**src/rtl/arith_pkg.sv**
```systemverilog
// Shared definitions for the arithmetic block: divider state encoding,
// the common operand width and width-generic constant helpers.
package arith_pkg;

   localparam int DIV_WIDTH = 32;

   typedef enum logic [2:0] {
      S_IDLE = 3'd0,
      S_PREP = 3'd1,
      S_ITER = 3'd2,
      S_FIX  = 3'd3,
      S_DONE = 3'd4
   } div_state_e;

   // Helpers return 64-bit patterns; callers keep the low w bits (w <= 64).
   function automatic logic [63:0] min_int(input int w);
      return 64'd1 << (w - 1);
   endfunction

   function automatic logic [63:0] all_ones(input int w);
      return (w >= 64) ? {64{1'b1}} : ((64'd1 << w) - 64'd1);
   endfunction

endpackage

```
**src/rtl/booth_divider_step.sv**
```systemverilog
// One radix-2 non-restoring division step on a WIDTH+1 bit partial remainder.
module booth_divider_step
   import arith_pkg::*;
#(
   parameter int WIDTH = DIV_WIDTH
) (
   input  logic signed [WIDTH:0]   rem_i,
   input  logic        [WIDTH-1:0] q_i,
   input  logic        [WIDTH-1:0] d_i,
   output logic signed [WIDTH:0]   rem_o,
   output logic        [WIDTH-1:0] q_o
);

   logic [WIDTH:0] shifted;
   logic [WIDTH:0] d_ext;

   always_comb begin
      shifted = {rem_i[WIDTH-1:0], q_i[WIDTH-1]};
      d_ext   = {1'b0, d_i};
      // A negative remainder is repaired by adding, a non-negative one is reduced by subtracting.
      rem_o   = rem_i[WIDTH] ? $signed(shifted + d_ext) : $signed(shifted - d_ext);
      q_o     = {q_i[WIDTH-2:0], ~rem_o[WIDTH]};
   end

endmodule

```
**src/rtl/booth_divider.sv**
```systemverilog
// Iterative signed divider: sign/magnitude pre-processing, one quotient bit
// per clock, remainder correction and sign restoration, held results.
module booth_divider
   import arith_pkg::*;
#(
   parameter int WIDTH = DIV_WIDTH
) (
   input  logic                    clk,
   input  logic                    rst,
   input  logic                    start,
   input  logic signed [WIDTH-1:0] dividend,
   input  logic signed [WIDTH-1:0] divisor,
   output logic                    busy,
   output logic                    done,
   output logic signed [WIDTH-1:0] quotient,
   output logic signed [WIDTH-1:0] remainder,
   output logic                    div_by_zero,
   output logic                    overflow
);

   localparam int              CW     = $clog2(WIDTH);
   localparam logic [CW-1:0]   LAST   = CW'(WIDTH - 1);
   localparam logic [63:0]     MIN64  = min_int(WIDTH);
   localparam logic [63:0]     ONES64 = all_ones(WIDTH);
   localparam logic [WIDTH-1:0] MIN_V  = MIN64[WIDTH-1:0];
   localparam logic [WIDTH-1:0] ONES_V = ONES64[WIDTH-1:0];

   div_state_e state_q, state_d;
   logic [CW-1:0] cnt_q, cnt_d;
   logic signed [WIDTH-1:0] a_q, a_d, b_q, b_d;
   logic signed [WIDTH:0] rem_q, rem_d, step_rem;
   logic [WIDTH-1:0] qr_q, qr_d, step_q, dm_q, dm_d;
   logic [WIDTH-1:0] a_mag, b_mag, r_mag;
   logic q_sign_q, q_sign_d, r_sign_q, r_sign_d;
   logic spec_dz_q, spec_dz_d, spec_ov_q, spec_ov_d;
   logic signed [WIDTH-1:0] quo_q, quo_d, rmd_q, rmd_d;
   logic dz_q, dz_d, ov_q, ov_d;

   booth_divider_step #(.WIDTH(WIDTH)) u_step (
      .rem_i (rem_q),
      .q_i   (qr_q),
      .d_i   (dm_q),
      .rem_o (step_rem),
      .q_o   (step_q)
   );

   // MIN_INT negates to itself, which reads correctly as 2^(WIDTH-1) unsigned.
   assign a_mag = a_q[WIDTH-1] ? -a_q : a_q;
   assign b_mag = b_q[WIDTH-1] ? -b_q : b_q;
   assign r_mag = rem_q[WIDTH] ? (rem_q[WIDTH-1:0] + dm_q) : rem_q[WIDTH-1:0];

   always_comb begin
      state_d   = state_q;
      cnt_d     = cnt_q;
      a_d       = a_q;
      b_d       = b_q;
      rem_d     = rem_q;
      qr_d      = qr_q;
      dm_d      = dm_q;
      q_sign_d  = q_sign_q;
      r_sign_d  = r_sign_q;
      spec_dz_d = spec_dz_q;
      spec_ov_d = spec_ov_q;
      quo_d     = quo_q;
      rmd_d     = rmd_q;
      dz_d      = dz_q;
      ov_d      = ov_q;
      case (state_q)
         S_IDLE, S_DONE: begin
            if (start) begin
               state_d = S_PREP;
               a_d     = dividend;
               b_d     = divisor;
            end else begin
               state_d = S_IDLE;
            end
         end
         S_PREP: begin
            q_sign_d  = a_q[WIDTH-1] ^ b_q[WIDTH-1];
            r_sign_d  = a_q[WIDTH-1];
            rem_d     = '0;
            qr_d      = a_mag;
            dm_d      = b_mag;
            cnt_d     = '0;
            spec_dz_d = (b_q == '0);
            spec_ov_d = (a_q == MIN_V) && (b_q == ONES_V);
            // Special cases skip the iterations and resolve in FIX.
            state_d   = (spec_dz_d || spec_ov_d) ? S_FIX : S_ITER;
         end
         S_ITER: begin
            rem_d = step_rem;
            qr_d  = step_q;
            cnt_d = cnt_q + 1'b1;
            if (cnt_q == LAST) state_d = S_FIX;
         end
         S_FIX: begin
            state_d = S_DONE;
            if (spec_dz_q) begin
               quo_d = ONES_V;
               rmd_d = a_q;
               dz_d  = 1'b1;
               ov_d  = 1'b0;
            end else if (spec_ov_q) begin
               quo_d = MIN_V;
               rmd_d = '0;
               dz_d  = 1'b0;
               ov_d  = 1'b1;
            end else begin
               quo_d = q_sign_q ? -qr_q : qr_q;
               rmd_d = r_sign_q ? -r_mag : r_mag;
               dz_d  = 1'b0;
               ov_d  = 1'b0;
            end
         end
         default: state_d = S_IDLE;
      endcase
   end

   always_ff @(posedge clk or negedge rst) begin
      if (!rst) begin
         state_q   <= S_IDLE;
         cnt_q     <= '0;
         a_q       <= '0;
         b_q       <= '0;
         rem_q     <= '0;
         qr_q      <= '0;
         dm_q      <= '0;
         q_sign_q  <= 1'b0;
         r_sign_q  <= 1'b0;
         spec_dz_q <= 1'b0;
         spec_ov_q <= 1'b0;
         quo_q     <= '0;
         rmd_q     <= '0;
         dz_q      <= 1'b0;
         ov_q      <= 1'b0;
      end else begin
         state_q   <= state_d;
         cnt_q     <= cnt_d;
         a_q       <= a_d;
         b_q       <= b_d;
         rem_q     <= rem_d;
         qr_q      <= qr_d;
         dm_q      <= dm_d;
         q_sign_q  <= q_sign_d;
         r_sign_q  <= r_sign_d;
         spec_dz_q <= spec_dz_d;
         spec_ov_q <= spec_ov_d;
         quo_q     <= quo_d;
         rmd_q     <= rmd_d;
         dz_q      <= dz_d;
         ov_q      <= ov_d;
      end
   end

   assign busy        = (state_q == S_PREP) || (state_q == S_ITER) || (state_q == S_FIX);
   assign done        = (state_q == S_DONE);
   assign quotient    = quo_q;
   assign remainder   = rmd_q;
   assign div_by_zero = dz_q;
   assign overflow    = ov_q;

endmodule

```
**config.mk**
```make
export PLATFORM = asap7
export DESIGN_NAME = booth_divider
export DESIGN_NICKNAME = d
export VERILOG_FILES = /design/src/rtl/arith_pkg.sv /design/src/rtl/booth_divider_step.sv /design/src/rtl/booth_divider.sv
export SDC_FILE = /design/constraint.sdc
export NUM_CORES = 1
export LEC_CHECK = 0
export BUFFER_PORTS_ARGS = -buffer_cell BUFx4_ASAP7_75t_R
export CORE_AREA = 3 3 21.7 31.2
export CORNER = WC
export DETAILED_ROUTE_END_ITERATION = 8
export DIE_AREA = 0 0 24.7 34.2
export HOLD_SLACK_MARGIN = 15.0
export PLACE_DENSITY_LB_ADDON = 0.08
export SETUP_SLACK_MARGIN = 20.0
export SYNTH_ARGS = -nofsm -noshare
export SYNTH_HDL_FRONTEND = slang
export SYNTH_SLANG_ARGS = --single-unit
```
**constraint.sdc**
```tcl
# times in ps, capacitances in fF
create_clock -name clk -period 1238 [get_ports clk]
set_input_delay 247.6 -clock clk [delete_from_list [all_inputs] [get_ports clk]]
set_output_delay 247.6 -clock clk [all_outputs]
set_load 3 [all_outputs]
```
Yosys cells after proc, flatten, opt, wreduce, memory -nomap -nowiden
Index checks and enable logic that the tools add are counted.
Widths: inputs -> output; s select.
Storage, ports and cells
  register bits: 239
  bits in latches: 0
  bits in writable memories: 0
  memory bits (read-only): 0
  bits of input ports: 67
  output and inout port bits: 68
  word-level logic and storage cells: 62
  memories kept: 0
Cells by class
  add/subtract/negate cells: 8
  $mul: 0
  divide/modulo/power cells: 0
  $lt $le $gt $ge: 0
  equal/unequal tests: 8
  shift operators: 0
  muxes and demuxes: 20
  bitwise operators: 2
  reductions and logical operators: 9
Operator list (number)
  $mux 32: 9
  $neg 32->32: 4
  $pmux 33 s2: 1
  $eq 32x32->1 const B: 2
  $pmux 32 s2: 1
  $add 33x32->33: 1
  $mux 33: 1
  $sub 33x32->33: 1
  $add 32x32->32: 1
  $logic_not 32->1: 1
  $pmux 3 s4: 1
  $pmux 5 s2: 1
  $eq 3x2->1 const B: 2
  $add 5x1->5 const B: 1
  $eq 5x5->1 const B: 1
  $mux 1: 5
  $eq 3x1->1 const B: 1
  $eq 3x3->1 const B: 1
  $logic_not 3->1: 1
  $logic_or 1x1->1: 3
  $mux 3: 1
  $ne 2x2->1 const B: 1
  $reduce_and 2->1: 1
  $reduce_bool 2->1: 1
  4 further kinds: 4

Logic depth before layout (Yosys ltp)
Gate-level depths: netlist of the first run.
  word-level depth: 6
  gate-level depth with buffers: 19
  gate-level depth less buffers: 15

Modules after synthesis
From an unflattened synthesis of the first run, not the netlist that was laid out.
Unflattened totals
  cell total of the unflattened synthesis: 2634
  area total of the unflattened synthesis: 334.057 um^2
Modules (own cells, without submodules)
  booth_divider: instances 1, cells an instance 1999, area an instance 265.400 um^2, seq. area each 90.600 um^2
  booth_divider_step: instances 1, cells an instance 635, area an instance 68.657 um^2, seq. area each 0.000 um^2

Least setup slack after synthesis of the first run
Ideal clock, no wire load.
  path kind: register to register
  start point: register dm_q[1]
  end point: register rmd_q[29], in the netlist remainder[29]
  setup time: 12.0 ps
  data arrival time: 969.0 ps
  required time: 1226.0 ps
  slack: 257.0 ps
  stages on the path, launching flop included: 16
  buffers on the path: 1
  period minus slack after synthesis: 981.0 ps
  cells stage by stage: DFFASRHQNx1 -> BUFx2 -> INVx1 -> FAx1 -> MAJx2 -> OA21x2 -> OA211x2 -> OR4x1 -> OR5x1 -> AO221x1 -> OR5x1 -> OR4x1 -> OR5x1 -> OA211x2 -> AO221x1 -> OA21x2
On the way
  cells in the longest elaborated chain, start to end: 6
RTL lines
  from (decl): line booth_divider.sv:32  | logic [WIDTH-1:0] qr_q, qr_d, step_q, dm_q, dm_d;
  from (signal assigned): line booth_divider.sv:143  | dm_q <= dm_d;
  $add 32x32->32 (*): line booth_divider.sv:50  | assign r_mag = rem_q[WIDTH] ? (rem_q[WIDTH-1:0] + dm_q) : rem_q[WIDTH-1:0];
  $mux 32 (*): line booth_divider.sv:50
  $neg 32->32: line booth_divider.sv:110  | rmd_d = r_sign_q ? -r_mag : r_mag;
  $mux 32 (*): line booth_divider.sv:110
  $mux 32 (*): line booth_divider.sv:103  | end else if (spec_ov_q) begin
  $mux 32 (*): line booth_divider.sv:98  | if (spec_dz_q) begin
  to (signal assigned): line booth_divider.sv:149  | rmd_q <= rmd_d;
  to (decl): line booth_divider.sv:36  | logic signed [WIDTH-1:0] quo_q, quo_d, rmd_q, rmd_d;
Every way passes the cells marked *; elsewhere a longest branch is shown, timed or not.
A chain may end at the register's enable or synchronous reset.

Final worst setup path of the first run
Ends and elaborated chain as after synthesis.

==> results of run 1 <==
==> routing by layer <==
metal | global-route usage | vias to the layer above | part of all wire
M7 | 0 | - | 0
M6 | 0 | 0 | 0.00038
M5 | 0.0228 | 2 | 0.031
M4 | 0.0174 | 153 | 0.094
M3 | 0.257 | 1451 | 0.56
M2 | 0.216 | 13260 | 0.32
M1 | - | 8615 | -
==> cells in the mapped netlist (all sizes together) (2+ instances only) <==
library cell	count	share of area
AND2	123	0.035
AND3	94	0.026
AND4	61	0.020
AND5	24	0.0090
AO21	285	0.080
AO211	6	0.0045
AO22	26	0.011
AO221	23	0.011
AO31	4	0.0030
AO32	16	0.0060
AOI21	46	0.017
AOI211	17	0.0096
AOI22	7	0.0033
AOI221	4	0.0026
BUF	177	0.042
DFFASRHQN	239	0.29
FA	2	0.0013
INV	168	0.024
MAJ	27	0.011
NAND2	111	0.031
NAND3	14	0.0072
NOR2	133	0.037
NOR3	3	0.0015
OA21	86	0.028
OA211	40	0.015
OA22	14	0.0066
OA221	3	0.0023
OA222	3	0.0017
OA31	9	0.0063
OAI21	83	0.031
OAI22	45	0.021
OR2	61	0.017
OR3	99	0.028
OR4	43	0.014
OR5	20	0.0075
XNOR2	159	0.082
XOR2	101	0.052
==> how the worst min path moves through the flow <==
stage | cells past startpoint | endpoint | from
6_report | 1 | quotient[0]$_DFFE_PN0P_ | quotient[0]$_DFFE_PN0P_
3_5_place_dp | 1 | quotient[10]$_DFFE_PN0P_ | quotient[10]$_DFFE_PN0P_
4_1_cts | 1 | quotient[10]$_DFFE_PN0P_ | quotient[10]$_DFFE_PN0P_
5_1_grt | 1 | quotient[0]$_DFFE_PN0P_ | quotient[0]$_DFFE_PN0P_
3_3_place_gp | 1 | remainder[0]$_DFFE_PN0P_ | remainder[0]$_DFFE_PN0P_
2_1_floorplan | 1 | quotient[31]$_DFFE_PN0P_ | quotient[31]$_DFFE_PN0P_
==> through the flow <==
stage	hold WS [ps]	power, mW
floorplan	80.2	1.72
global placement	83.9	1.91
detailed placement	84.6	1.92
CTS	84.3	2.06
global route	85.2	2.14
finish	83.2	2.07
==> cells in the final DEF, fill, tap and decap left out, types with 101 or more instances in the layout <==
cell | Yosys | routed
BUFx4 | 0 | 133
NOR2x1 | 133 | 133
AND2x2 | 123 | 123
INVx1 | 168 | 165
TIEHIx1 | 1 | 239
NAND2x1 | 111 | 111
DFFASRHQNx1 | 239 | 239
XOR2x2 | 101 | 101
AO21x1 | 285 | 285
XNOR2x2 | 158 | 158
==> area by class of cell <==
type                       count  area [um2]
clock buffer                  20        4.94
clock inverter                 5       0.496
fill                        2892         182
inverter                     168        7.44
multi-input combinational   1794         200
sequential                   239        90.6
tap                          206        6.01
tie                          239        10.5
timing repair buffer         168        16.6
==> critical path: stages, from the launching register on <==
cell and delay, ps:
DFFASRHQNx1 155, INVx1 62, FAx1 56, MAJx2 59
OA21x2 46, OA211x2 55, OR4x1 71, OR5x1 71
AO221x1 60, OR5x1 102, OR4x1 71, OR5x1 91
OA211x2 61, AO221x1 47, OA21x2 37
==> registers in the layout, indices dropped and copies added, names as in the netlist <==
signal / flops
a_q: 32
b_q: 32
cnt_q: 5
div_by_zero: 1
dm_q: 32
overflow: 1
q_sign_q: 1
qr_q: 32
quotient: 32
r_sign_q: 1
rem_q: 33
remainder: 32
spec_dz_q: 1
spec_ov_q: 1
state_q: 3
==> kinds of logic (layout without fill, tap and decap cells) <==
kind of cell               after synthesis  count (layout)  share of synthesized area
adders and majority gates               29              29                     0.0127
xor gates and xnor gates               260             260                      0.134
AOI/OAI and AO/OA                      719             719                      0.262
other                                    1             239                   0.000141
buffers and inverters                  345             361                     0.0655
DFF                                    239             239                      0.292
and+or+nand+nor                        786             786                      0.234
==> power breakdown <==
group	internal, mW	switching, mW	total [mW]	leakage, nW
Combinational	0.780	0.685	1.47	2540
Sequential	0.303	0.163	0.467	559
Clock	0.0663	0.0645	0.131	113
Total	1.15	0.913	2.07	3220
==> out/metrics.yaml, run 1 <==
status: "complete, no violations"
fin_util: 0.649
finalMaxSlewViolations: 0
rows: 103
drive_gt1_frac: 0.316
fmax_mhz: 942
drt_pass1_iterations: 4
setup_viol: 0
p_leak_nw: 3220
critPathKind: "flop to flop"
grt_pass1_wl_um: 11800
max_cap_violations: 0
slew_headroom: 0.197
nNetsFinal: 2694
worstHoldPathType: "flop to flop"
cts_root_buffer: "BUFx8"
yosysWarnings: 1
placed_area_um2: 331
grt_max_degree: 77
clock-sinks: 239
initial_utilization: 0.600
r2r_cells: 14
r2r_setup_slack_ps: 177
m4_length_um: 738
endpoint_kind: "flop"
numPlacedInstances: 2814
vias: 23481
hpwlAfterDp_um: 6160
synth_cell_types: 43
rsz0062_at_grt: "no"
arrival_ps: 1168
ys.flop_type: "DFFASRHQNx1"
die_h_um: 34.2
cts_resized: 0
crit_end: "remainder[29]$_DFFE_PN0P_"
ys_seq_area_frac: 0.292
ys_ff_latch: 239
r2r-start: "dm_q[1]$_DFFE_PN0P_"
worstSetupStartpoint: "dm_q[1]$_DFFE_PN0P_"
cts_setup_buffers: 0
dieArea_um2: 845
drtAntennaViolNets: 0
htreeDepth: 1
power.density_mw_per_mm2: 6140
cts_tree: "built"
min_period_ps: 1061
synth_cells: 2379
finClkSkew_ps: 10.6
cts_hold_buffers: 0
finalNonFillerCells: 2839
globalRouteTotalUtil: 0.108
io_buffers: 134
core_area_um2: 518
cp-start-kind: "flop"
worst_pin_slew_ps: 257
gp_congestion: 0.620
clock_latency_ps: 121
final_area_um2: 336
clk_path_buf_depth: 3
wl_um: 7880
grt_pass1_vias: 21122
required_ps: 1344
setup_ws_ps: 177
viasPerCell: 8.27
async_flop_share: 1.00
wl_m2_um: 2490
avgSynthCellArea_um2: 0.131
path_max_fanout: 13
fp.dieW_um: 24.7
cts-buffers-inserted: 15
r2r_end: "remainder[29]$_DFFE_PN0P_"
diodes: 0
io_pins: 135
clk_pin_slew_worst_paths_ps: 24
dpl_worst_slack_ps: 192
drt_iter0_markers: 500
area_delta_synth_final_pct: 8.23
overflow: 0
fin_crit_sh: 0.857
final_hold_viol_count: 0
drc: 0
wl_m3_um: 4400
synth_area_um2: 311
ir_drop_mv: 3.06
tns_ps: 0
wl_per_cell_um: 2.78
No activity file was read; power rests on OpenSTA's default activity.
==> inputs of run 2 (changes only) <==
- clock period: 1238 -> 1160 ps (I/O delays scaled with it)
==> run 2 against run 1 <==
- setup slack lost 24 ps
- highest routed layer is now M7
- critical path type unchanged
- count of clock-buffer cells in the layout down 1
- maximum frequency is 5.3% higher
- worst hold slack is essentially flat
- via count is 0.18% lower
- register-to-register slack worse by 24 ps
- sequential cell count stayed put
- die area unchanged
- combinational power is 7% higher
==> out/metrics.yaml, run 2 (synthesized netlist as in run 1, its figures left out) <==
grt_pass1_vias: 20997
area_delta_synth_final_pct: 8.60
viasPerCell: 8.24
pwr-share-clk: 0.065
cts_root_buffer: "BUFx8"
m4_usage: 0.0236
globalRouteTotalUtil: 0.109
clock-sinks: 239
total_power_mw: 2.22
cts_tree: "built"
gp_congestion: 0.634
cts-buffers-inserted: 15
diodes: 0
final_common_cell: "AO21x1"
dieArea_um2: 845
io_buffers: 134
grt_pass1_wl_um: 11900
vias: 23439
grt_max_degree: 91
crit_top_cell: "OR5x1"
finClkSkew_ps: 11.9
arrival_ps: 1113
combPwrFrac: 0.712
critPathKind: "flop to flop"
numPlacedInstances: 2818
fp.dieW_um: 24.7
max_cap_violations: 0
setup_ws_ps: 152
rsz0062_at_grt: "no"
worst_pin_slew_ps: 253
required_ps: 1266
crit_slowest_cell: "DFFASRHQNx1"
status: "complete, no violations"
drt_pass1_iterations: 4
drtAntennaViolNets: 0
path_max_fanout: 5
cts_setup_buffers: 0
layout_common_cells: "AO21x1, DFFASRHQNx1, TIEHIx1, INVx1, XNOR2x2"
htreeDepth: 1
cp_top_family: "simple AND/OR/NAND/NOR gates"
drc: 0
busiest_layer: "M3"
switchingPower_mw: 0.986
endpoint_kind: "flop"
core_area_um2: 518
finalMaxSlewViolations: 0
hpwlAfterDp_um: 6260
nNetsFinal: 2698
drive_gt1_frac: 0.317
largest_reg_flops: 33
gr-usage-m3: 0.257
overflow: 0
cts_resized: 0
p_sw_frac: 0.444
wl_um: 8020
tns_ps: 0
fill_cells: 2868
seqPwrFrac: 0.223
dpl_worst_slack_ps: 170
critical_path.max_stage_delay_ps: 123
clk_path_buf_depth: 3
setup_viol: 0
internal_power_mw: 1.23
cts_hold_buffers: 0
worstHoldPathType: "flop to flop"
crit_chain: "NOR2x1 > FAx1 > MAJx2 > OA21x2 > OA211x2 > OR4x1 > OR5x1 > AO221x1 > OR5x1 > OR4x1 > OR5x1 > OA211x2 > AO221x1 > OA21x2"
power.density_mw_per_mm2: 6570
cp-start-kind: "flop"
clock_latency_ps: 122
initial_utilization: 0.600
final_hold_viol_count: 0
crit_buf_inv: 0
clk_pin_slew_worst_paths_ps: 25
wl_per_cell_um: 2.82
fmax_mhz: 993
io_pins: 135
finalNonFillerCells: 2843
ir_drop_mv: 3.46
min_period_ps: 1008
drt_iter0_markers: 514
fin_crit_sh: 0.869
use_m2: 0.211
die_h_um: 34.2
top_register: "rem_q"
slew_headroom: 0.209
p_leak_nw: 3230
rows: 103
run 2: path summary, 6_finish.rpt:
check	from	cells past startpoint	slack, ps	endpoint
min reg2reg	quotient[10]$_DFFE_PN0P_	1	83	quotient[10]$_DFFE_PN0P_
min	quotient[10]$_DFFE_PN0P_	1	83	quotient[10]$_DFFE_PN0P_
max reg2reg	rem_q[0]$_DFFE_PN0P_	14	152	remainder[29]$_DFFE_PN0P_
max	rem_q[0]$_DFFE_PN0P_	14	152	remainder[29]$_DFFE_PN0P_
max in group asynchronous	rst	2	827	dm_q[19]$_DFFE_PN0P_
min in group asynchronous	rst	1	118	quotient[27]$_DFFE_PN0P_
run 2: final cells by class:
class	instances	area [um2]	share of cell area
tie	239	10.5	0.0310
multi-input combinational	1794	200	0.592
sequential	239	90.6	0.268
clock buffer	19	5.00	0.0148
inverter	168	7.44	0.0220
timing repair buffer	172	16.9	0.0502
clock inverter	6	1.28	0.00380
tap	206	6.01	0.0178
run 2: metal layers:
layer	vias up	routed length (um)
M5	2	310
M6	2	0
M4	151	773
M1	8623	-
M7	-	5
M3	1406	4460
M2	13255	2470
run 2: through the flow:
step / cell area [um2] / utilization / hold WS, ps
floorplan: 321 / - / 80.2
global placement: 331 / 0.639 / 83.4
detailed placement: 331 / 0.639 / 84.2
CTS: 337 / 0.651 / 83.9
global route: 337 / 0.651 / 85.2
finish: 337 / 0.651 / 83.3
run 2: power by group through the flow:
| stage | Sequential [mW] | Combinational [mW] | Clock (mW) |
|---|---|---|---|
| 3_5_place_dp | 0.495 | 1.57 | 0 |
| 3_3_place_gp | 0.493 | 1.55 | 0 |
| 2_1_floorplan | 0.410 | 1.43 | 0 |
| 6_report | 0.494 | 1.58 | 0.145 |
| 4_1_cts | 0.492 | 1.57 | 0.145 |
| 5_1_grt | 0.502 | 1.64 | 0.151 |
